The PDK used here is ASAP7 with modified .lib files: the timing, capacitance and power values were changed, while the .lef, .gds and wire RC files are unchanged. All results below are for the modified .lib, and differ from what the original PDK gives.

`config.mk`:
```
export PLATFORM = asap7
export DESIGN_NAME = cd_spi_bridge_flat
export DESIGN_NICKNAME = d
export VERILOG_FILES = /design/src/rtl/cd_spi_bridge_if.sv /design/src/rtl/cd_spi_bridge.sv /design/src/flat_wrapper.sv
export SDC_FILE = /design/constraint.sdc
export NUM_CORES = 1
export LEC_CHECK = 0
export BC_NLDM_LIB_FILES = /design/modified/asap7sc7p5t_AO_RVT_FF_nldm_211120.lib /design/modified/asap7sc7p5t_INVBUF_RVT_FF_nldm_220122.lib /design/modified/asap7sc7p5t_OA_RVT_FF_nldm_211120.lib /design/modified/asap7sc7p5t_SIMPLE_RVT_FF_nldm_211120.lib /design/modified/asap7sc7p5t_SEQ_RVT_FF_nldm_220123.lib
export CAP_MARGIN = 20
export CELL_PAD_IN_SITES_DETAIL_PLACEMENT = 1
export CELL_PAD_IN_SITES_GLOBAL_PLACEMENT = 2
export CORE_AREA = 2 2 13.3 24.6
export CORNER = BC
export CTS_CLUSTER_SIZE = 10
export DETAILED_ROUTE_END_ITERATION = 10
export DIE_AREA = 0 0 15.3 26.6
export DONT_BUFFER_PORTS = 1
export HOLD_SLACK_MARGIN = 12.0
export PLACE_DENSITY_LB_ADDON = 0.1
export REMOVE_ABC_BUFFERS = 1
export SYNTH_ARGS = -nofsm -noshare
export SYNTH_HDL_FRONTEND = slang
export SYNTH_SLANG_ARGS = --single-unit
```
`constraint.sdc`:
```
# times in ps, capacitances in fF
create_clock -name clk -period 300 [get_ports clk]
set_clock_uncertainty 15 [all_clocks]
set_input_delay 15 -clock clk [delete_from_list [all_inputs] [get_ports clk]]
set_output_delay 15 -clock clk [all_outputs]
set_load 1 [all_outputs]
```
`src/rtl/cd_spi_bridge_if.sv`:
```
// CSR bus between the SPI bridge (master) and the cdbus CSR block (slave).
interface cd_spi_bridge_if;
   logic [3:0]  csr_address;
   logic        csr_read;
   logic [31:0] csr_readdata;
   logic        csr_write;
   logic [31:0] csr_writedata;

   modport master (
      output csr_address, csr_read, csr_write, csr_writedata,
      input  csr_readdata
   );

   modport slave (
      input  csr_address, csr_read, csr_write, csr_writedata,
      output csr_readdata
   );
endinterface

```
`src/rtl/cd_spi_bridge.sv`:
```
// SPI mode-0 slave bridging command/data frames onto the cdbus CSR bus.
// All SPI pins are oversampled in the clk domain.
//
// state   | meaning
// IDLE    | no frame, or waiting for a fresh ss_n fall after reset
// CMD     | shifting in command byte, shifting out status byte
// RD_REQ  | csr_read strobe for the current address
// RD_CAP  | capture csr_readdata into the read word
// DATA    | shifting data bytes in (write) or out (read)
module cd_spi_bridge #(
   parameter int SYNC_STAGES = 2
) (
   input  logic             clk,
   input  logic             reset_n,
   input  logic             spi_ss_n,
   input  logic             spi_sclk,
   input  logic             spi_mosi,
   output logic             spi_miso,
   output logic             spi_miso_oe,
   input  logic             irq,
   cd_spi_bridge_if.master  csr
);

   typedef enum logic [2:0] {
      ST_IDLE, ST_CMD, ST_RD_REQ, ST_RD_CAP, ST_DATA
   } state_t;

   state_t state_q, state_d;

   logic [SYNC_STAGES-1:0] ss_sync, sclk_sync, mosi_sync;
   logic       ss_s, sclk_s, mosi_s, ss_d, sclk_d;
   logic [2:0] start_cnt;
   logic       armed;
   logic       ss_fall, sclk_rise, sclk_fall, byte_end;

   logic [2:0]       bit_cnt;
   logic [1:0]       byte_cnt;
   logic [6:0]       rx_sr;
   logic [7:0]       rx_byte, tx_sr;
   logic [2:0][7:0]  wbuf;
   logic [3:0][7:0]  rd_word;
   logic             byte_done, need_read, wr_cmd, auto_inc;
   logic             read_strobe, write_q;
   logic [3:0]       addr_q;
   logic [31:0]      wdata_q;

   assign ss_s   = ss_sync[SYNC_STAGES-1];
   assign sclk_s = sclk_sync[SYNC_STAGES-1];
   assign mosi_s = mosi_sync[SYNC_STAGES-1];

   // A fall only counts once the synchronizers hold a genuinely observed high level.
   assign ss_fall   = armed & ss_d & ~ss_s;
   assign sclk_rise = ~ss_s & sclk_s & ~sclk_d;
   assign sclk_fall = ~ss_s & ~sclk_s & sclk_d;
   assign byte_end  = sclk_rise && (bit_cnt == 3'd0);
   assign rx_byte   = {rx_sr, mosi_s};

   always_ff @(posedge clk or negedge reset_n) begin
      if (!reset_n) begin
         ss_sync   <= '1;
         sclk_sync <= '0;
         mosi_sync <= '0;
         ss_d      <= 1'b1;
         sclk_d    <= 1'b0;
         start_cnt <= 3'(SYNC_STAGES);
         armed     <= 1'b0;
      end else begin
         ss_sync   <= {ss_sync[SYNC_STAGES-2:0], spi_ss_n};
         sclk_sync <= {sclk_sync[SYNC_STAGES-2:0], spi_sclk};
         mosi_sync <= {mosi_sync[SYNC_STAGES-2:0], spi_mosi};
         ss_d      <= ss_s;
         sclk_d    <= sclk_s;
         if (start_cnt != 3'd0) start_cnt <= start_cnt - 3'd1;
         else if (ss_s)         armed     <= 1'b1;
      end
   end

   always_ff @(posedge clk or negedge reset_n) begin
      if (!reset_n) state_q <= ST_IDLE;
      else          state_q <= state_d;
   end

   always_comb begin
      state_d     = state_q;
      read_strobe = 1'b0;
      case (state_q)
         ST_IDLE:   if (ss_fall) state_d = ST_CMD;
         ST_CMD:    if (byte_end) state_d = rx_byte[7] ? ST_DATA : ST_RD_REQ;
         ST_RD_REQ: begin
            read_strobe = 1'b1;
            state_d     = ST_RD_CAP;
         end
         ST_RD_CAP: state_d = ST_DATA;
         // Next read word is fetched on the fall after a word's last bit, so a
         // frame that ends with sclk still high issues no trailing read.
         ST_DATA:   if (sclk_fall && byte_done && need_read) state_d = ST_RD_REQ;
         default:   state_d = ST_IDLE;
      endcase
      if (ss_s) begin
         state_d     = ST_IDLE;
         read_strobe = 1'b0;
      end
   end

   always_ff @(posedge clk or negedge reset_n) begin
      if (!reset_n) begin
         bit_cnt   <= 3'd7;
         byte_cnt  <= 2'd0;
         rx_sr     <= '0;
         tx_sr     <= '0;
         wbuf      <= '0;
         rd_word   <= '0;
         byte_done <= 1'b0;
         need_read <= 1'b0;
         wr_cmd    <= 1'b0;
         auto_inc  <= 1'b0;
         write_q   <= 1'b0;
         addr_q    <= '0;
         wdata_q   <= '0;
      end else begin
         write_q <= 1'b0;
         if (write_q && auto_inc) addr_q <= addr_q + 4'd1;

         if (ss_s) begin
            bit_cnt   <= 3'd7;
            byte_cnt  <= 2'd0;
            byte_done <= 1'b0;
            need_read <= 1'b0;
            tx_sr     <= '0;
         end else if (state_q == ST_IDLE) begin
            if (ss_fall) begin
               bit_cnt   <= 3'd7;
               byte_cnt  <= 2'd0;
               byte_done <= 1'b0;
               need_read <= 1'b0;
               tx_sr     <= {irq, 7'b0};
            end
         end else begin
            if (sclk_rise) begin
               rx_sr   <= rx_byte[6:0];
               bit_cnt <= (bit_cnt == 3'd0) ? 3'd7 : bit_cnt - 3'd1;
            end
            if (byte_end) begin
               byte_done <= 1'b1;
               if (state_q == ST_CMD) begin
                  wr_cmd   <= rx_byte[7];
                  auto_inc <= rx_byte[6];
                  addr_q   <= rx_byte[3:0];
               end else if (state_q == ST_DATA) begin
                  byte_cnt <= byte_cnt + 2'd1;
                  if (wr_cmd) begin
                     case (byte_cnt)
                        2'd0:    wbuf[0] <= rx_byte;
                        2'd1:    wbuf[1] <= rx_byte;
                        2'd2:    wbuf[2] <= rx_byte;
                        default: begin
                           wdata_q <= {rx_byte, wbuf[2], wbuf[1], wbuf[0]};
                           write_q <= 1'b1;
                        end
                     endcase
                  end else if (byte_cnt == 2'd3) begin
                     need_read <= 1'b1;
                     if (auto_inc) addr_q <= addr_q + 4'd1;
                  end
               end
            end
            if (sclk_fall) begin
               if (byte_done && !need_read) begin
                  byte_done <= 1'b0;
                  tx_sr     <= wr_cmd ? 8'h00 : rd_word[byte_cnt];
               end else if (!byte_done) begin
                  tx_sr <= {tx_sr[6:0], 1'b0};
               end
            end
            if (state_q == ST_RD_CAP) begin
               rd_word <= csr.csr_readdata;
               if (need_read) begin
                  tx_sr     <= csr.csr_readdata[7:0];
                  need_read <= 1'b0;
                  byte_done <= 1'b0;
               end
            end
         end
      end
   end

   assign spi_miso          = tx_sr[7];
   assign spi_miso_oe       = (state_q != ST_IDLE);
   assign csr.csr_read      = read_strobe;
   assign csr.csr_write     = write_q;
   assign csr.csr_address   = addr_q;
   assign csr.csr_writedata = wdata_q;

endmodule

```
`src/flat_wrapper.sv`:
```
// flat-port wrapper written by rule: the top's interface ports become plain ports
module cd_spi_bridge_flat 
#(
   parameter int SYNC_STAGES = 2
)
  (clk, reset_n, spi_ss_n, spi_sclk, spi_mosi, spi_miso, spi_miso_oe, irq, csr_csr_address, csr_csr_read, csr_csr_write, csr_csr_writedata, csr_csr_readdata);
  cd_spi_bridge_if csr_i ();
  input  logic clk;
  input  logic reset_n;
  input  logic spi_ss_n;
  input  logic spi_sclk;
  input  logic spi_mosi;
  output logic spi_miso;
  output logic spi_miso_oe;
  input  logic irq;
  output wire logic [$bits(csr_i.csr_address)-1:0] csr_csr_address;
  output wire logic [$bits(csr_i.csr_read)-1:0] csr_csr_read;
  output wire logic [$bits(csr_i.csr_write)-1:0] csr_csr_write;
  output wire logic [$bits(csr_i.csr_writedata)-1:0] csr_csr_writedata;
  input wire logic [$bits(csr_i.csr_readdata)-1:0] csr_csr_readdata;
  assign csr_csr_address = csr_i.csr_address;
  assign csr_csr_read = csr_i.csr_read;
  assign csr_csr_write = csr_i.csr_write;
  assign csr_csr_writedata = csr_i.csr_writedata;
  assign csr_i.csr_readdata = csr_csr_readdata;
  cd_spi_bridge #(.SYNC_STAGES(SYNC_STAGES)) u_core (.clk(clk), .reset_n(reset_n), .spi_ss_n(spi_ss_n), .spi_sclk(spi_sclk), .spi_mosi(spi_mosi), .spi_miso(spi_miso), .spi_miso_oe(spi_miso_oe), .irq(irq), .csr(csr_i));
endmodule
```
`asap7_excerpts/config.mk`:
```
# Some lines of asap7/config.mk
# A value set with ?= is a default, which the design's own settings replace.
export DONT_USE_CELLS          = *x1p*_ASAP7* *xp*_ASAP7*
export DONT_USE_CELLS          += SDF* ICG*
export IO_PLACER_H             ?= M4
export IO_PLACER_V             ?= M5
export MIN_ROUTING_LAYER       ?= M2
export MIN_CLK_ROUTING_LAYER   ?= M4
export MAX_ROUTING_LAYER       ?= M7
```
`asap7_excerpts/tech.lef`:
```
# Some lines of asap7/lef/asap7_tech_1x_201209.lef
LAYER M1
  TYPE ROUTING ;
  DIRECTION VERTICAL ;
  PITCH 0.036 ;
  WIDTH 0.018 ;
END M1
LAYER M2
  TYPE ROUTING ;
  DIRECTION HORIZONTAL ;
  WIDTH 0.018 ;
  PITCH 0.045 0.036 ;
END M2
LAYER M3
  TYPE ROUTING ;
  DIRECTION VERTICAL ;
  PITCH 0.036 ;
  WIDTH 0.018 ;
END M3
LAYER M4
  TYPE ROUTING ;
  DIRECTION HORIZONTAL ;
  PITCH 0.048 ;
  WIDTH 0.024 ;
END M4
LAYER M5
  TYPE ROUTING ;
  DIRECTION VERTICAL ;
  PITCH 0.048 ;
  WIDTH 0.024 ;
END M5
LAYER M6
  TYPE ROUTING ;
  DIRECTION HORIZONTAL ;
  PITCH 0.064 ;
  WIDTH 0.032 ;
END M6
LAYER M7
  TYPE ROUTING ;
  DIRECTION VERTICAL ;
  PITCH 0.064 ;
  WIDTH 0.032 ;
  TYPE ROUTING ;
  DIRECTION VERTICAL ;
END M7
# Some lines of asap7/lef/asap7sc7p5t_28_R_1x_220121a.lef
SITE asap7sc7p5t
  CLASS CORE ;
  SIZE 0.054 BY 0.270 ;
END asap7sc7p5t
```
`asap7_excerpts/setRC.tcl`:
```
# Some lines of asap7/setRC.tcl
# kohm/um and fF/um, for estimates until the routed wires are extracted.
set_layer_rc -layer M2 -resistance 4.62311E-02 -capacitance 1.84542E-01
set_layer_rc -layer M3 -resistance 3.63251E-02 -capacitance 1.53955E-01
set_layer_rc -layer M4 -resistance 2.03083E-02 -capacitance 1.89434E-01
set_layer_rc -layer M5 -resistance 1.93005E-02 -capacitance 1.71593E-01
set_layer_rc -layer M6 -resistance 1.18619E-02 -capacitance 1.76146E-01
set_layer_rc -layer M7 -resistance 1.25311E-02 -capacitance 1.47030E-01
set_wire_rc -signal -resistance 3.23151E-02 -capacitance 1.73323E-01
set_wire_rc -clock -resistance 5.13971E-02 -capacitance 1.44549E-01
```
`asap7_excerpts/modified/cells.lib`:
```
/* modified .lib (not the original values) */
/* Excerpt of the modified library that the flow read. It holds, for a selection of cell families,
   the type with the most instances after synthesis (run 1). Some cells of the worst setup path
   after synthesis (run 1) are included. Some of that path's arcs have their delay table, with only
   the index points near the path's slews and loads. Of an arc's conditions, only those that set its
   delay on the path are kept. Further tables are examples, with their first few index points only.
   All files have the units and conditions of the first. Everything else is left out. */
/* /design/modified/asap7sc7p5t_AO_RVT_FF_nldm_211120.lib (modified) */
library (asap7sc7p5t_AO_RVT_FF_nldm_211120) {
  delay_model : table_lookup;
  capacitive_load_unit (1,ff);
  leakage_power_unit : "1pW";
  time_unit : "1ps";
  voltage_unit : "1V";
  input_threshold_pct_fall : 50;
  input_threshold_pct_rise : 50;
  nom_voltage : 0.77;
  output_threshold_pct_fall : 50;
  output_threshold_pct_rise : 50;
  slew_lower_threshold_pct_fall : 10;
  slew_lower_threshold_pct_rise : 10;
  slew_upper_threshold_pct_fall : 90;
  slew_upper_threshold_pct_rise : 90;
  lu_table_template (delay_template_7x7_x1) {
    variable_1 : input_net_transition;
    variable_2 : total_output_net_capacitance;
  }
  cell (AO21x1_ASAP7_75t_R) {
    area : 0.08748;
    leakage_power () {
      value : 87.7562;
    }
    pin (Y) {
      direction : output;
      function : "(A1 * A2) + (B)";
      timing () {
        related_pin : "A1";
        timing_sense : positive_unate;
        timing_type : combinational;
        cell_rise (delay_template_7x7_x1) {
          index_1 ("5, 10, 20");
          index_2 ("0.72, 1.44");
          values ( \
            "13.1669, 15.5959", \
            "14.1044, 16.5374", \
            "15.6567, 18.1341" \
          );
        }
      }
    }
    pin (A1) {
      direction : input;
      capacitance : 0.868011;
    }
    pin (A2) {
      direction : input;
      capacitance : 0.887842;
    }
    pin (B) {
      direction : input;
      capacitance : 0.888248;
    }
  }
}
/* /design/modified/asap7sc7p5t_INVBUF_RVT_FF_nldm_220122.lib (modified) */
library (asap7sc7p5t_INVBUF_RVT_FF_nldm_211120) {
  lu_table_template (delay_template_7x7_x1) {
    variable_1 : input_net_transition;
    variable_2 : total_output_net_capacitance;
  }
  cell (BUFx2_ASAP7_75t_R) {
    area : 0.0729;
    leakage_power () {
      value : 79.1505;
    }
    pin (Y) {
      direction : output;
      function : "A";
    }
    pin (A) {
      direction : input;
      capacitance : 0.68091;
    }
  }
  cell (BUFx6f_ASAP7_75t_R) {
    area : 0.1458;
    pin (Y) {
      direction : output;
      function : "A";
      timing () {
        related_pin : "A";
        timing_sense : positive_unate;
        timing_type : combinational;
        cell_fall (delay_template_7x7_x1) {
          index_1 ("10, 20, 40, 80");
          index_2 ("11.52, 23.04");
          values ( \
            "19.3421, 24.6308", \
            "22.6666, 27.9524", \
            "27.7143, 33.1142", \
            "34.8618, 40.4506" \
          );
        }
      }
    }
    pin (A) {
      direction : input;
      capacitance : 1.57313;
    }
  }
  cell (INVx1_ASAP7_75t_R) {
    area : 0.04374;
    leakage_power () {
      value : 28.7023;
    }
    pin (Y) {
      direction : output;
      function : "!A";
      timing () {
        related_pin : "A";
        timing_sense : negative_unate;
        timing_type : combinational;
        cell_rise (delay_template_7x7_x1) {
          index_1 ("5, 10");
          index_2 ("0.72, 1.44");
          values ( \
            "6.641, 9.16615", \
            "8.53086, 11.3164" \
          );
        }
      }
    }
    pin (A) {
      direction : input;
      capacitance : 0.916179;
    }
  }
}
/* /design/modified/asap7sc7p5t_OA_RVT_FF_nldm_211120.lib (modified) */
library (asap7sc7p5t_OA_RVT_FF_nldm_211120) {
  lu_table_template (delay_template_7x7_x1) {
    variable_1 : input_net_transition;
    variable_2 : total_output_net_capacitance;
  }
  power_lut_template (power_template_7x7_x1) {
    variable_1 : input_transition_time;
    variable_2 : total_output_net_capacitance;
  }
  cell (OA21x2_ASAP7_75t_R) {
    area : 0.10206;
    leakage_power () {
      value : 142.072;
    }
    pin (Y) {
      direction : output;
      function : "(A1 * B) + (A2 * B)";
      timing () {
        related_pin : "B";
        timing_sense : positive_unate;
        timing_type : combinational;
        when : "(A1 * !A2)";
        cell_rise (delay_template_7x7_x1) {
          index_1 ("10, 20");
          index_2 ("1.44, 2.88, 5.76");
          values ( \
            "21.252, 24.4131, 29.8431", \
            "23.4752, 26.6319, 32.0662" \
          );
        }
      }
      internal_power () {
        related_pin : "B";
        when : "(!A1 * A2)";
        rise_power (power_template_7x7_x1) {
          index_1 ("5, 10");
          index_2 ("1.44, 2.88, 5.76");
          values ( \
            "0.267531, 0.279912, 0.293708", \
            "0.260261, 0.27182, 0.28635" \
          );
        }
      }
    }
    pin (A1) {
      direction : input;
      capacitance : 0.871883;
    }
    pin (A2) {
      direction : input;
      capacitance : 0.914371;
    }
    pin (B) {
      direction : input;
      capacitance : 0.897213;
    }
  }
}
/* /design/modified/asap7sc7p5t_SIMPLE_RVT_FF_nldm_211120.lib (modified) */
library (asap7sc7p5t_SIMPLE_RVT_FF_nldm_250407) {
  lu_table_template (delay_template_7x7) {
    variable_1 : input_net_transition;
    variable_2 : total_output_net_capacitance;
  }
  power_lut_template (power_template_7x7) {
    variable_1 : input_transition_time;
    variable_2 : total_output_net_capacitance;
  }
  cell (AND2x2_ASAP7_75t_R) {
    area : 0.08748;
    cell_leakage_power : 117.892;
    leakage_power () {
      value : 117.892;
    }
    pin (Y) {
      direction : output;
      function : "(A * B)";
    }
    pin (A) {
      direction : input;
      capacitance : 0.803048;
    }
    pin (B) {
      direction : input;
      capacitance : 0.819356;
    }
  }
  cell (AND3x1_ASAP7_75t_R) {
    area : 0.08748;
    pin (Y) {
      direction : output;
      function : "(A * B * C)";
      timing () {
        related_pin : "B";
        timing_sense : positive_unate;
        timing_type : combinational;
        cell_rise (delay_template_7x7) {
          index_1 ("10, 20, 40");
          index_2 ("0.72, 1.44, 2.88");
          values ( \
            "25.5148, 29.2545, 35.6672", \
            "28.1942, 31.9546, 38.3803", \
            "32.0825, 35.9444, 42.517" \
          );
        }
      }
    }
    pin (A) {
      direction : input;
      capacitance : 0.927717;
    }
    pin (B) {
      direction : input;
      capacitance : 0.869675;
    }
    pin (C) {
      direction : input;
      capacitance : 0.916492;
    }
  }
  cell (NAND2x1_ASAP7_75t_R) {
    area : 0.08748;
    cell_leakage_power : 97.1203;
    leakage_power () {
      value : 97.1203;
    }
    pin (Y) {
      direction : output;
      function : "(!A) + (!B)";
      internal_power () {
        related_pin : "B";
        rise_power (power_template_7x7) {
          index_1 ("5, 10, 20");
          index_2 ("0.72, 1.44");
          values ( \
            "0.359999, 0.393595", \
            "0.32834, 0.357489", \
            "0.317148, 0.334586" \
          );
        }
      }
    }
    pin (A) {
      direction : input;
      capacitance : 1.48899;
    }
    pin (B) {
      direction : input;
      capacitance : 1.49116;
    }
  }
  cell (NAND3x2_ASAP7_75t_R) {
    area : 0.2916;
    pin (Y) {
      direction : output;
      function : "(!A) + (!B) + (!C)";
      timing () {
        related_pin : "C";
        timing_sense : negative_unate;
        timing_type : combinational;
        cell_fall (delay_template_7x7) {
          index_1 ("10, 20, 40");
          index_2 ("1.44, 2.88, 5.76, 11.52");
          values ( \
            "10.0705, 12.0813, 15.8692, 23.3023", \
            "11.314, 13.5022, 17.5729, 25.1807", \
            "12.7566, 15.2895, 19.7984, 28.0153" \
          );
        }
      }
    }
    pin (A) {
      direction : input;
      capacitance : 3.98972;
    }
    pin (B) {
      direction : input;
      capacitance : 3.8929;
    }
    pin (C) {
      direction : input;
      capacitance : 3.61187;
    }
  }
  cell (NOR2x1_ASAP7_75t_R) {
    area : 0.08748;
    cell_leakage_power : 53.6713;
    leakage_power () {
      value : 53.6713;
    }
    pin (Y) {
      direction : output;
      function : "(!A * !B)";
      timing () {
        related_pin : "A";
        timing_sense : negative_unate;
        timing_type : combinational;
        cell_rise (delay_template_7x7) {
          index_1 ("5, 10");
          index_2 ("0.72, 1.44, 2.88");
          values ( \
            "9.74749, 12.4614, 17.7693", \
            "11.4984, 14.2988, 19.6333" \
          );
        }
      }
    }
    pin (A) {
      direction : input;
      capacitance : 1.12212;
    }
    pin (B) {
      direction : input;
      capacitance : 1.13732;
    }
  }
  cell (OR3x1_ASAP7_75t_R) {
    area : 0.08748;
    cell_leakage_power : 59.7015;
    leakage_power () {
      value : 59.7015;
    }
    pin (Y) {
      direction : output;
      function : "(A) + (B) + (C)";
      timing () {
        related_pin : "A";
        timing_sense : positive_unate;
        timing_type : combinational;
        cell_rise (delay_template_7x7) {
          index_1 ("5, 10, 20");
          index_2 ("0.72, 1.44, 2.88");
          values ( \
            "9.28654, 11.2215, 14.8482", \
            "10.5947, 12.5321, 16.1658", \
            "12.3816, 14.3469, 18.0304" \
          );
        }
      }
    }
    pin (A) {
      direction : input;
      capacitance : 0.941321;
    }
    pin (B) {
      direction : input;
      capacitance : 0.882989;
    }
    pin (C) {
      direction : input;
      capacitance : 0.930626;
    }
  }
  cell (TIEHIx1_ASAP7_75t_R) {
    area : 0.04374;
    cell_leakage_power : 0.985924;
    leakage_power () {
      value : 0.985924;
    }
    pin (H) {
      direction : output;
      function : "1";
    }
  }
  cell (XNOR2x2_ASAP7_75t_R) {
    area : 0.16038;
    cell_leakage_power : 108.055;
    leakage_power () {
      value : 108.055;
    }
    pin (Y) {
      direction : output;
      function : "(A * B) + (!A * !B)";
      timing () {
        related_pin : "A";
        timing_sense : non_unate;
        timing_type : combinational;
        cell_rise (delay_template_7x7) {
          index_1 ("5, 10");
          index_2 ("1.44, 2.88, 5.76");
          values ( \
            "30.6882, 34.044, 40.0688", \
            "32.3982, 35.762, 41.7807" \
          );
        }
      }
    }
    pin (A) {
      direction : input;
      capacitance : 1.63418;
    }
    pin (B) {
      direction : input;
      capacitance : 1.53165;
    }
  }
}
/* /design/modified/asap7sc7p5t_SEQ_RVT_FF_nldm_220123.lib (modified) */
library (asap7sc7p5t_SEQ_RVT_FF_nldm_220123) {
  lu_table_template (delay_template_7x7) {
    variable_1 : input_net_transition;
    variable_2 : total_output_net_capacitance;
  }
  power_lut_template (passive_power_template_7x1) {
    variable_1 : input_transition_time;
  }
  cell (DFFASRHQNx1_ASAP7_75t_R) {
    area : 0.37908;
    leakage_power () {
      value : 150.63;
    }
    pin (QN) {
      direction : output;
      function : "IQN";
      timing () {
        related_pin : "CLK";
        timing_sense : non_unate;
        timing_type : rising_edge;
        cell_rise (delay_template_7x7) {
          index_1 ("5, 10");
          index_2 ("1.44, 2.88");
          values ( \
            "38.452, 43.9901", \
            "39.9009, 45.4417" \
          );
        }
      }
    }
    pin (CLK) {
      direction : input;
      capacitance : 0.739633;
      internal_power () {
        when : "(!D * !RESETN * !SETN * !QN)";
        rise_power (passive_power_template_7x1) {
          index_1 ("5, 10");
          values ( \
            "0.42147, 0.415372" \
          );
        }
      }
    }
    pin (D) {
      direction : input;
      capacitance : 0.916441;
    }
    pin (RESETN) {
      direction : input;
      capacitance : 1.18028;
    }
    pin (SETN) {
      direction : input;
      capacitance : 1.71176;
    }
    ff (IQN,IQNN) {
      clear : "!SETN";
      clocked_on : "CLK";
      next_state : "!D";
      preset : "!RESETN";
    }
  }
}
```
The following results are with the modified .lib, not the original.
### After elaboration in Yosys (flattened, before gate mapping)

Cells that the tools add are included.

| storage, ports and cells | value |
|---|---|
| bits in registers | 132 |
| output and inout bits | 40 |

| operators by class | value |
|---|---|
| add/subtract/negate cells | 4 |
| magnitude comparators | 1 |
| eq/ne operators | 11 |
| muxes and demuxes | 63 |
| bitwise logic cells | 13 |
| reductions and logical operators | 26 |

Operators with widths:

| operator | count |
|---|---|
| 8-bit two-way mux | 10 |
| 4-bit two-way mux | 9 |
| 3-bit two-way mux | 10 |
| 7-bit AND reduction | 4 |
| 1-bit two-way mux | 26 |
| 8-bit binary-select mux with 2-bit select | 1 |
| 3-bit case mux with 5 select lines | 1 |
| 3-bit nonzero test | 5 |
| 2-bit two-way mux | 6 |
| 3-bit by 1-bit != test with 1-bit output (second input constant) | 4 |
| 3-bit AND reduction | 3 |
| 4-bit AND reduction | 2 |
| 1-bit NOT | 7 |
| 1-bit bitwise AND | 6 |
| 3-bit by 2-bit equality test with 1-bit output (second input constant) | 2 |
| 3-bit logical NOT | 2 |
| 3-bit by 1-bit subtractor with 3-bit output (second input constant) | 2 |
| 1-bit logical AND | 5 |
| 4-bit by 1-bit adder with 4-bit output (second input constant) | 1 |
| 2-bit equality test (second input constant) | 2 |
| 2-bit AND reduction | 2 |
| 3-bit by 1-bit equality test with 1-bit output (second input constant) | 1 |
| 3-bit equality test (second input constant) | 1 |
| 2-bit by 3-bit less-than comparator with 1-bit output (second input constant) | 1 |
| 5 further kinds | 5 |

### Depth between registers and ports, before layout

Gate-level depths: netlist (run 1).

| depth | value |
|---|---|
| depth after elaboration | 11 |
| mapped depth | 9 |
| mapped depth without buffers | 6 |

### Least setup slack after synthesis (run 1)

OpenSTA, ideal clock, no wires.

| timing | value |
|---|---|
| kind | reg2reg |
| start | register u_core.bit_cnt[0] |
| end | register u_core.wbuf[23] in the netlist's numbering |
| library setup time | 14.2 ps |
| arrival time | 272.1 ps |
| slack | -1.4 ps |
| cell stages (with the launch flop) | 10 |
| buffers on the path | 3 |
| period minus slack after synthesis | 301.4 ps |
| cell sequence | DFFASRHQNx1 BUFx6f AND3x2 AND4x2 AND3x1 BUFx6f NAND3x2 BUFx6f NAND2x1 OA21x2 |

| between the ends | value |
|---|---|
| word-level cells in the longest chain between the ends | 3 |

RTL lines:

| what | line | text |
|---|---|---|
| from (decl) | cd_spi_bridge.sv:36 | `logic [2:0] bit_cnt;` |
| from (signal assigned) | cd_spi_bridge.sv:141 | `bit_cnt <= (bit_cnt == 3'd0) ? 3'd7 : bit_cnt - 3'd1;` |
| 3-bit logical NOT | cd_spi_bridge.sv:55 | `assign byte_end = sclk_rise && (bit_cnt == 3'd0);` |
| 1-bit logical AND | cd_spi_bridge.sv:55 |  |
| 7-bit AND reduction (no source line) | - |  |
| to (decl) | cd_spi_bridge.sv:40 | `logic [2:0][7:0] wbuf;` |

No other way between the ends.
A chain may end at the register's enable or synchronous reset.

### Worst setup path after layout (run 1)

| timing | value |
|---|---|
| start | register u_core.bit_cnt[1] |
| end | register u_core.wbuf[23] in the netlist's numbering |

Same word-level chain as after synthesis.

### Use of the excerpt's cells after synthesis (run 1)

Cells by type:

| cell | count | area of all instances (um^2) |
|---|---|---|
| DFFASRHQNx1 | 132 | 50.039 |
| INVx1 | 85 | 3.718 |
| NAND2x1 | 80 | 6.998 |
| OA21x2 | 74 | 7.552 |
| AO21x1 | 53 | 4.636 |
| AND2x2 | 33 | 2.887 |
| BUFx2 | 30 | 2.187 |
| NOR2x1 | 26 | 2.274 |
| AND3x1 | 15 | 1.312 |
| OR3x1 | 9 | 0.787 |
| BUFx6f | 8 | 1.166 |
| XNOR2x2 | 3 | 0.481 |
| NAND3x2 | 2 | 0.583 |
| TIEHIx1 | 1 | 0.044 |
| other types (18) | 98 | 11.518 |
| all cells | 649 | 96.184 |

### Cell delays on the worst setup path before layout (run 1)

OpenSTA, ideal clock, no wires.

| launch | value |
|---|---|
| kind | reg2reg |
| clock arrival at the launching flip-flop | 0.0 ps |

Arc by arc:

| cell | timing arc | edges | slew at the input (ps) | load (fF) | cell delay (ps) | output arrival (ps) |
|---|---|---|---|---|---|---|
| DFFASRHQNx1 | CLK->QN | rise->rise | 0.0 | 1.57 | 37.5 | 37.5 |
| BUFx6f | A->Y | rise->rise | 18.3 | 6.49 | 18.5 | 56.0 |
| AND3x2 | C->Y | rise->rise | 11.0 | 2.38 | 34.0 | 90.0 |
| AND4x2 | D->Y | rise->rise | 19.5 | 4.71 | 49.8 | 139.7 |
| AND3x1 | B->Y | rise->rise | 32.2 | 1.57 | 35.0 | 174.7 |
| BUFx6f | A->Y | rise->rise | 20.9 | 14.48 | 23.4 | 198.1 |
| NAND3x2 | C->Y | rise->fall | 19.8 | 4.03 | 15.1 | 213.2 |
| BUFx6f | A->Y | fall->fall | 25.7 | 12.03 | 24.3 | 237.6 |
| NAND2x1 | B->Y | fall->rise | 15.4 | 0.90 | 12.4 | 250.0 |
| OA21x2 | B->Y | rise->rise | 19.2 | 0.92 | 22.2 | 272.1 |

| at the end point | value |
|---|---|
| arrival time | 272.1 ps |
| data required time | 270.8 ps |
| slack | -1.4 ps |

The following results are with the modified .lib, not the original.
==> impl_metrics.json, run 1 <==
{
  "finalInstanceArea_um2": 132.9,
  "async_reset_ff_share_pct": 100.0,
  "yosysSeqAreaShare_pct": 52.02,
  "leakage_nw": 74.98,
  "diodes": 0,
  "dp_hpwl_mm": 1.647,
  "yosysTopAreaCellShare_pct": 52.02,
  "slew_viol_final": 35,
  "syn_area_um2": 96.18,
  "r2r_setup_slack_ps": 4,
  "cts_buffer_depth": 2,
  "initial_core_util_pct": 38.21,
  "worstSkewPairLatency_ps": 74,
  "vias_per_cell": 6.003,
  "cap_viol_max_count": 0,
  "r2r_cells": 8,
  "worstPathRequired_ps": 338,
  "core_area_um2": 251.7,
  "areaGrowthSynthToFinish_pct": 38.14,
  "dieHeight_um": 26.60,
  "fin_cells": 1219,
  "wl_per_cell_um": 2.158,
  "worst-path-max-fanout": 6,
  "clock-sinks": 132,
  "drc": 0,
  "top_level_ports": 78,
  "grt_pass1_wl_mm": 3.884,
  "hp-start": "csr_csr_readdata[8]",
  "finalSetupViolations": 0,
  "failed_checks": "max-slew violations",
  "cts_made_buffers": 17,
  "path_clk_slew_ps": 13,
  "wirelength_mm": 2.630,
  "pre_cts_ws_ps": 0.4679,
  "worst-slew-pin-transition_ps": 338.5,
  "worst_r2r_endpoint": "u_core.wbuf[23]",
  "tns_ps": 0,
  "yosys.area.top_type": "DFFASRHQNx1",
  "drt-initial-drc-count": 157,
  "synth_cells": 649,
  "cp-start-kind": "flop",
  "worst-setup-path-type": "reg2reg",
  "p_per_area_nw_per_um2": 21600,
  "dieWidth_um": 15.30,
  "fp.dieArea_um2": 407.0,
  "grt_pass1_vias": 7331,
  "final_layout_size_suffix_gt1_share_pct": 43.87,
  "cp-end-kind": "flop",
  "synth_common_cells": "DFFASRHQNx1, INVx1, NAND2x1, OA21x2, AO21x1",
  "clock.fmax_mhz": 3384,
  "detail-route-antenna-nets": 0,
  "syn_area_per_cell_um2": 0.1482,
  "finalWorstSetupSlack_ps": 4.457,
  "status": "finished with violations",
  "synth.area.top_cells": "DFFASRHQNx1, OA21x2, NAND2x1",
  "io_buffers": 0,
  "worstPathArrival_ps": 333,
  "root_buffer": "BUFx8",
  "layout.nets": 1079,
  "cts_tree": "done",
  "vias": 7318,
  "min_to": "u_core.rd_word[8]",
  "yosys_warnings": 1,
  "placed_cell_area_um2": 106.9,
  "worstHoldPathType": "in2reg",
  "cts-htree-levels": 4,
  "timing.final.crit_share_pct": 98.51,
  "gr-total-overflow": 0,
  "gp_congestion": 0.5319,
  "hold_slack_ps": 12.95,
  "grtUsageTotal_pct": 7.658,
  "dr.pass1.iters": 4,
  "hold_depth": 7,
  "num_rows": 83,
  "grt_max_degree": 130,
  "synth-main-ff-cell": "DFFASRHQNx1",
  "r2r-start": "u_core.bit_cnt[1]",
  "max-slew-margin-rel_pct": -5.781,
  "ir_drop_uv": 11780,
  "yosysMostFrequentCell": "DFFASRHQNx1",
  "placed_cells": 941,
  "yosys_register_bits": 132,
  "period_minus_slack_ps": 295.5,
  "final_hold_viol_count": 0,
  "ys_types": 32
}
==> power by group <==
part           internal [mW]  switching (mW)
sequential             0.739           0.115
clock                  0.711           0.414
combinational          0.474           0.416
==> critical path, stage by stage (launching register included) <==
cell,delay (ps)
DFFASRHQNx1,46
AND3x2,37
AND4x2,43
AND3x1,33
BUFx6f,23
NAND3x2,16
BUFx4f,24
NAND2x1,13
OA21x2,22
==> registers in the layout, indices dropped and copies added (netlist names), 2 cells and up <==
register                  cells
u_core.bit_cnt                3
u_core.byte_cnt               2
u_core.csr.csr_address        4
u_core.csr.csr_writedata     32
u_core.mosi_sync              2
u_core.rd_word               32
u_core.rx_sr                  7
u_core.sclk_sync              2
u_core.ss_sync                2
u_core.start_cnt              3
u_core.state_q                3
u_core.tx_sr                  8
u_core.wbuf                  24
==> logic make-up (layout without fill, tap and decap cells) <==
logic type	count (synthesis)	count (layout)	synth area share (%)
xor+xnor	4	4	0.6670
compound gates	198	198	21.74
buf+inv	129	402	7.898
other cells	1	132	0.04548
simple gates	185	185	17.63
flops	132	132	52.02
==> through the flow <==
step | util [%] | power, mW
finish | 52.79 | 2.869
global route | 52.79 | 2.941
CTS | 51.04 | 2.850
detailed placement | 42.47 | 1.564
global placement | 42.47 | 1.557
floorplan | - | 1.464
==> per-layer routing <==
metal	wire [um]	vias up	global-route usage (%)
M1	-	2767	-
M2	811	4162	12.86
M3	1545	333	18.57
M4	198	56	2.791
M5	75	0	2.523
M6	0	0	0
M7	0	-	0
==> timing repair <==
item                                    in CTS  in global routing
endpoints found under the setup margin      11                 38
cloned                                       0                  0
pin swaps                                    4                  5
setup buffers                                3                 13
hold buffers                               196                 35
hold endpoints to repair                   175                 14
==> layout by cell type (no fill, tap or decap), types with 10 or more instances in the layout <==
cell type    synthesis  final
BUFx3                6     37
BUFx6f               8     14
DFFASRHQNx1        132    132
INVx1               85     85
NOR2x1              26     26
OAI21x1             10     10
BUFx16f              0     17
OA211x2             19     19
TIEHIx1              1    132
NAND2x1             80     80
AND3x1              15     14
AND2x2              33     27
AOI21x1             22     22
OA21x2              74     74
BUFx2               30    229
AO21x1              53     53
==> final cells by class <==
class	instances	area, um^2
Clock buffer	23	6.138
Clock inverter	8	0.6853
Fill cell	1745	118.8
Multi-Input combinational cell	387	38.88
Tap cell	166	4.841
Sequential cell	132	50.04
Tie cell	132	5.774
Inverter	85	3.718
Timing Repair Buffer	286	22.79
==> worst max-delay path by stage <==
| stage | cells after the start | start | to |
|---|---|---|---|
| 3_3_place_gp | 7 | u_core.bit_cnt[1] | u_core.wbuf[17] |
| 3_5_place_dp | 7 | u_core.bit_cnt[1] | u_core.wbuf[5] |
| 4_1_cts | 7 | u_core.bit_cnt[1] | u_core.wbuf[5] |
| 6_report | 8 | u_core.bit_cnt[1] | u_core.wbuf[23] |
| 5_1_grt | 8 | u_core.bit_cnt[1] | u_core.wbuf[19] |
| 2_1_floorplan | 4 | u_core.byte_cnt[1] | u_core.csr.csr_writedata[0] |
No activity file was read; power rests on OpenSTA's default activity.
==> run 2: changes to the inputs <==
--- a/config.mk
+++ b/config.mk
@@ -7,2 +7,3 @@
 export LEC_CHECK = 0
+export ABC_AREA = 1
 export BC_NLDM_LIB_FILES = /design/modified/asap7sc7p5t_AO_RVT_FF_nldm_211120.lib /design/modified/asap7sc7p5t_INVBUF_RVT_FF_nldm_220122.lib /design/modified/asap7sc7p5t_OA_RVT_FF_nldm_211120.lib /design/modified/asap7sc7p5t_SIMPLE_RVT_FF_nldm_211120.lib /design/modified/asap7sc7p5t_SEQ_RVT_FF_nldm_220123.lib
@@ -11,3 +12,3 @@
 export CELL_PAD_IN_SITES_GLOBAL_PLACEMENT = 2
-export CORE_AREA = 2 2 13.3 24.6
+export CORE_AREA = 2 2 13.4 24.8
 export CORNER = BC
@@ -15,3 +16,3 @@
 export DETAILED_ROUTE_END_ITERATION = 10
-export DIE_AREA = 0 0 15.3 26.6
+export DIE_AREA = 0 0 15.4 26.8
 export DONT_BUFFER_PORTS = 1
==> constraint.sdc (replaced) <==
# times in ps, capacitances in fF
create_clock -name clk -period 300 [get_ports clk]
set_clock_uncertainty 15 [all_clocks]
set_input_delay 75 -clock clk [delete_from_list [all_inputs] [get_ports clk]]
set_output_delay 75 -clock clk [all_outputs]
set_load 1 [all_outputs]
The following results are with the modified .lib, not the original.
==> run 2 against run 1 <==
Compared with the run above:
- the flow now finishes without violations
- worst setup slack gained 3.8 ps
- global-route usage shrank 0.71 points
- cell count shrank 12%
- register-to-register slack gained 7 ps
- synthesized cell count grew 4.6%
- non-clock buffer count shrank 182
- die area grew 1.4%
- maximum frequency grew 1.3%
- final area shrank 7.9%
- largest cell class unchanged
==> impl_metrics.json, run 2 <==
{
  "fp.dieArea_um2": 412.7,
  "yosys.area.top_type": "DFFASRHQNx1",
  "dieHeight_um": 26.80,
  "placed_cell_area_um2": 109.3,
  "ys_types": 33,
  "critPathBufInv": 2,
  "io_buffers": 0,
  "initial_core_util_pct": 38.71,
  "pre_cts_ws_ps": 3.107,
  "ir_drop_uv": 8507,
  "p_per_area_nw_per_um2": 26270,
  "gr-total-overflow": 0,
  "crit_slowest_cell": "DFFASRHQNx1",
  "power_switching_mw": 1.093,
  "path_clk_slew_ps": 11,
  "layout.nets": 929,
  "finalWorstSetupSlack_ps": 8.217,
  "diodes": 0,
  "period_minus_slack_ps": 291.8,
  "detail-route-antenna-nets": 0,
  "finalInstanceArea_um2": 122.4,
  "cts_buffer_depth": 2,
  "final_layout_size_suffix_gt1_share_pct": 21.82,
  "power_mw": 3.215,
  "drt-initial-drc-count": 107,
  "synth_common_cells": "DFFASRHQNx1, AO21x1, INVx1, OAI21x1, NOR2x1",
  "vias_per_cell": 6.196,
  "slew_viol_final": 0,
  "gp_congestion": 0.5832,
  "sw_frac_of_total_pct": 33.99,
  "wirelength_mm": 2.342,
  "timing.final.crit_share_pct": 97.26,
  "synth.area.top_cells": "DFFASRHQNx1, AO21x1, OAI21x1",
  "cp-start-kind": "flop",
  "cp-end-kind": "output pin",
  "fin_util_pct": 48.16,
  "crit_chain": "INVx2, BUFx10, AND3x4",
  "power_frac_seq_pct": 29.9,
  "dr.pass1.iters": 5,
  "clock-sinks": 132,
  "synth_cells": 679,
  "syn_area_per_cell_um2": 0.1449,
  "final_hold_viol_count": 0,
  "dieWidth_um": 15.40,
  "cap_viol_max_count": 0,
  "p_int_mw": 2.122,
  "slowest_delay_ps": 52,
  "core_area_um2": 254.1,
  "worst-setup-path-type": "reg2out",
  "rsz0062_at_grt": "no",
  "yosysSeqAreaShare_pct": 50.87,
  "worst-path-max-fanout": 13,
  "grtUsageTotal_pct": 6.953,
  "vias": 6623,
  "yosys_register_bits": 132,
  "finalSetupViolations": 0,
  "areaGrowthSynthToFinish_pct": 24.41,
  "worstSkewPairLatency_ps": 73,
  "status": "finished clean",
  "root_buffer": "BUFx8",
  "synth-main-ff-cell": "DFFASRHQNx1",
  "worst-slew-pin-transition_ps": 125.1,
  "top_level_ports": 78,
  "worstHoldPathType": "in2reg",
  "final_cell_mix": "DFFASRHQNx1, TIEHIx1, AO21x1",
  "hold_slack_ps": 14.87,
  "async_reset_ff_share_pct": 100.0,
  "leakage_nw": 58.24,
  "cts_tree": "done",
  "pwr-share-clk_pct": 36.6,
  "cp_top_family": "flip-flops",
  "grt_max_degree": 126,
  "syn_area_um2": 98.37,
  "grt_pass1_vias": 6614,
  "grt_pass1_wl_mm": 3.624,
  "cts-htree-levels": 4,
  "max-slew-margin-rel_pct": 60.91,
  "power_frac_comb_pct": 33.5,
  "num_rows": 83,
  "dp_hpwl_mm": 1.707,
  "drc": 0,
  "clock.fmax_mhz": 3427,
  "cts_made_buffers": 17,
  "worstPathRequired_ps": 210,
  "yosys_warnings": 1,
  "yosysMostFrequentCell": "DFFASRHQNx1",
  "yosysTopAreaCellShare_pct": 50.87,
  "worstPathArrival_ps": 202,
  "wl_per_cell_um": 2.191
}
## run 2: cell types whose count changed after synthesis, moves of 10 or more
cell | previous run | this run
AO21x1 | 53 | 112
INVx1 | 85 | 100
NAND2x1 | 80 | 34
AND2x2 | 33 | 8
OA211x2 | 19 | 0
OAI21x1 | 10 | 78
OA21x2 | 74 | 27
NOR2x1 | 26 | 47
AND3x1 | 15 | 25
## run 2: tightest hold or removal path: stages
cell and delay (ps):
BUFx2 12, INVx1 12, OAI21x1 10
## run 2: final timing paths
| kind | cells past startpoint | end | start | slack, ps |
|---|---|---|---|---|
| max | 3 | csr_csr_read | u_core.state_q[1] | 8 |
| min | 3 | u_core.rd_word[3] | csr_csr_readdata[3] | 15 |
| max reg2reg | 8 | u_core.csr.csr_writedata[8] | u_core.sclk_sync[1] | 12 |
| min reg2reg | 1 | u_core.mosi_sync[1] | u_core.mosi_sync[0] | 17 |
| max in group asynchronous | 5 | u_core.sclk_d | reset_n | 115 |
| min in group asynchronous | 3 | u_core.rd_word[23] | reset_n | 21 |
## run 2: power groups by stage
stage | combinational, mW | clock [mW] | sequential (mW)
after global placement | 0.937 | 0 | 0.980
after detailed placement | 0.947 | 0 | 0.981
after global routing | 1.12 | 1.22 | 0.968
after floorplan | 0.783 | 0 | 0.973
after CTS | 1.05 | 1.19 | 0.968
final | 1.08 | 1.18 | 0.960
## run 2: cell type report
| type | count | area (um^2) |
|---|---|---|
| clock buffer | 29 | 7.144 |
| clock inverter | 2 | 0.1458 |
| fill | 1664 | 131.7 |
| inverter | 107 | 4.797 |
| multi-input combinational | 397 | 40.40 |
| sequential | 132 | 50.04 |
| tap | 166 | 4.841 |
| tie | 132 | 5.774 |
| timing repair buffer | 104 | 9.244 |
## run 2: logic make-up (layout without fill, tap and decap cells)
| logic type | count (synthesis) | count (layout) | share of synthesized area [%] |
|---|---|---|---|
| buffers and inverters | 149 | 242 | 8.493 |
| AOI/OAI and AO/OA | 255 | 255 | 27.08 |
| xor gates and xnor gates | 4 | 4 | 0.6521 |
| DFF | 132 | 132 | 50.87 |
| and+or+nand+nor | 138 | 138 | 12.86 |
| other | 1 | 132 | 0.04446 |
## run 2: repair_timing
action / in CTS / in global routing
cloned: 0 / 1
setup buffers: 2 / 4
setup endpoints to repair: 10 / 4
pin swaps: 2 / 0
hold endpoints to repair: 158 / 24
hold buffers: 51 / 3
## run 2: per-stage QoR
| stage | std cells | TNS, ps |
|---|---|---|
| after floorplan | 768 | -22999 |
| after global placement | 975 | 0 |
| after detailed placement | 975 | 0 |
| after CTS | 1059 | -0.2139 |
| after global routing | 1069 | 0 |
| final | 1069 | 0 |
## run 2: per-layer routing
metal / vias up / track usage [%] / wire length [um]
M6: 0 / 0 / 0
M5: 0 / 1.995 / 56
M3: 252 / 15.94 / 1332
M1: 2515 / - / -
M4: 38 / 2.860 / 159
M7: - / 0 / 0
M2: 3818 / 12.74 / 792
==> run 3: changes to the inputs <==
- GPL_TIMING_DRIVEN: unset -> 0
- SKIP_CTS_REPAIR_TIMING: unset -> 1
The following results are with the modified .lib, not the original.
==> run 3 against run 2 <==
Compared with the run above:
- critical endpoint is now u_core.wbuf[19]
- register-to-register slack got worse by 18 ps
- the run now ends with max-slew violations, negative setup slack unresolved
- power decreased by 1.1%
- maximum frequency decreased by 4.7%
- critical path type is now reg2reg
==> impl_metrics.json, run 3 (synthesis results as in run 2) <==
{
  "ir_drop_uv": 7461,
  "cts_made_buffers": 17,
  "dieHeight_um": 26.80,
  "fp.dieArea_um2": 412.7,
  "cap_viol_max_count": 0,
  "cts_tree": "done",
  "r2r_setup_slack_ps": -6,
  "dr.pass1.iters": 4,
  "vias": 6755,
  "io_buffers": 0,
  "status": "finished with violations",
  "grt_pass1_wl_mm": 3.430,
  "path_clk_slew_ps": 12,
  "seqCellArea_um2": 50.04,
  "grtUsageTotal_pct": 6.543,
  "dp_hpwl_mm": 1.604,
  "finalWorstSetupSlack_ps": -6.144,
  "worst-path-max-fanout": 46,
  "gr-total-overflow": 0,
  "worst-setup-path-type": "reg2reg",
  "layout.nets": 964,
  "fin_cells": 1101,
  "final_layout_size_suffix_gt1_share_pct": 25.78,
  "rsz0062_at_grt": "yes",
  "finalSetupViolations": 14,
  "multi_input_area_um2": 41.09,
  "slew_viol_final": 72,
  "slowest_delay_ps": 56,
  "final_hold_viol_count": 0,
  "fill_cells": 1689,
  "cp-end-kind": "flop",
  "hold_depth": 3,
  "root_buffer": "BUFx8",
  "crit_slowest_cell": "DFFASRHQNx1",
  "grt_max_degree": 133,
  "vias_per_cell": 6.135,
  "cts-htree-levels": 4,
  "gr-usage-m4_pct": 2.729,
  "placed_cells": 939,
  "drc": 0,
  "num_rows": 83,
  "r2r-start": "u_core.sclk_sync[1]",
  "wirelength_mm": 2.372,
  "worstPathArrival_ps": 350,
  "cts_buffer_depth": 2,
  "worst-slew-pin-transition_ps": 402.9,
  "detail-route-antenna-nets": 0,
  "worstPathRequired_ps": 344,
  "m2_usage_pct": 12.27,
  "worstSkewPairLatency_ps": 73,
  "r2r_cells": 8,
  "max-slew-margin-rel_pct": -25.92,
  "leakage_nw": 65.29,
  "tns_ps": -33.24,
  "worstHoldPathType": "in2reg",
  "min_to": "u_core.rd_word[3]",
  "areaGrowthSynthToFinish_pct": 28.65,
  "period_minus_slack_ps": 306.1,
  "initial_core_util_pct": 38.71,
  "timing.final.crit_share_pct": 102.0,
  "worst_r2r_endpoint": "u_core.wbuf[19]",
  "diodes": 0,
  "wl_per_cell_um": 2.154,
  "crit_chain": "NOR2x2, NAND2x2, NOR2x2, AND3x4, BUFx16f, NAND2x2, BUFx6f, OAI21x1",
  "gp_congestion": 0.5299,
  "final_cell_mix": "DFFASRHQNx1, TIEHIx1, AO21x1",
  "dieWidth_um": 15.40,
  "hold_slack_ps": 14.07,
  "failed_checks": "max-slew violations, negative setup slack",
  "p_per_area_nw_per_um2": 25120,
  "grt_busiest_layer": "M3",
  "cp-start-kind": "flop",
  "clock-sinks": 132,
  "hp-start": "csr_csr_readdata[3]",
  "pre_cts_ws_ps": -148.5,
  "clock.fmax_mhz": 3266,
  "drt-initial-drc-count": 144,
  "finalInstanceArea_um2": 126.6,
  "placed_cell_area_um2": 107.1,
  "grt_use_m3_pct": 14.53,
  "core_area_um2": 254.1,
  "top_level_ports": 78,
  "grt_pass1_vias": 6121
}
[run 3: changes by cell type in the layout (fill, tap and decap cells not counted), moves of 2 or more]
| cell | delta |
|---|---|
| BUFx3 | +26 |
| BUFx4 | -4 |
| BUFx6f | +6 |
| INVx1 | -3 |
| INVx3 | +3 |
| INVx5 | +2 |
| NAND2x1 | -3 |
| NAND2x2 | +3 |
| NOR2x1 | -6 |
| NOR2x2 | +6 |
[run 3: layout make-up]
type | count | share of cell area, %
clock inverters | 5 | 0.2995
inverters | 107 | 3.906
repair inverters | 1 | 0.04608
tie cells | 132 | 4.562
clock buffers | 23 | 4.919
repair buffers | 138 | 10.44
multi-input cells | 397 | 32.47
well taps | 166 | 3.825
flip-flops and latches | 132 | 39.54
[run 3: power by group]
group / switching [mW] / total (mW) / internal (mW)
logic: 0.580 / 1.12 / 0.538
clock network: 0.388 / 1.10 / 0.710
registers: 0.148 / 0.964 / 0.815
[run 3: worst max-delay path: cells and delay by family, from the launching register on]
| family | cells | cell delay [ps] |
|---|---|---|
| simple gates | 5 | 133 |
| flops | 1 | 56 |
| buf+inv | 2 | 46 |
| compound gates | 1 | 12 |
[run 3: worst max-delay path by stage]
stage                             start                            to  slack (ps)
finish              u_core.sclk_sync[1]               u_core.wbuf[19]          -6
global route        u_core.sclk_sync[1]  u_core.csr.csr_writedata[31]          -8
CTS                   u_core.state_q[1]  u_core.csr.csr_writedata[31]        -150
detailed placement    u_core.state_q[1]  u_core.csr.csr_writedata[31]        -149
global placement      u_core.state_q[1]  u_core.csr.csr_writedata[15]        -518
floorplan             u_core.state_q[1]   u_core.csr.csr_writedata[0]        -387
[run 3: metrics by stage]
step | utilization (%) | power [mW]
after global routing | 49.80 | 3.263
after global placement | 41.47 | 1.851
final | 49.80 | 3.180
after CTS | 44.75 | 2.965
after detailed placement | 42.15 | 1.864
after floorplan | - | 1.756
[run 3: metal layers]
metal | vias up | wire, um
M7 | - | 0
M1 | 2582 | -
M5 | 2 | 52
M4 | 42 | 160
M2 | 3892 | 812
M6 | 0 | 0
M3 | 237 | 1346
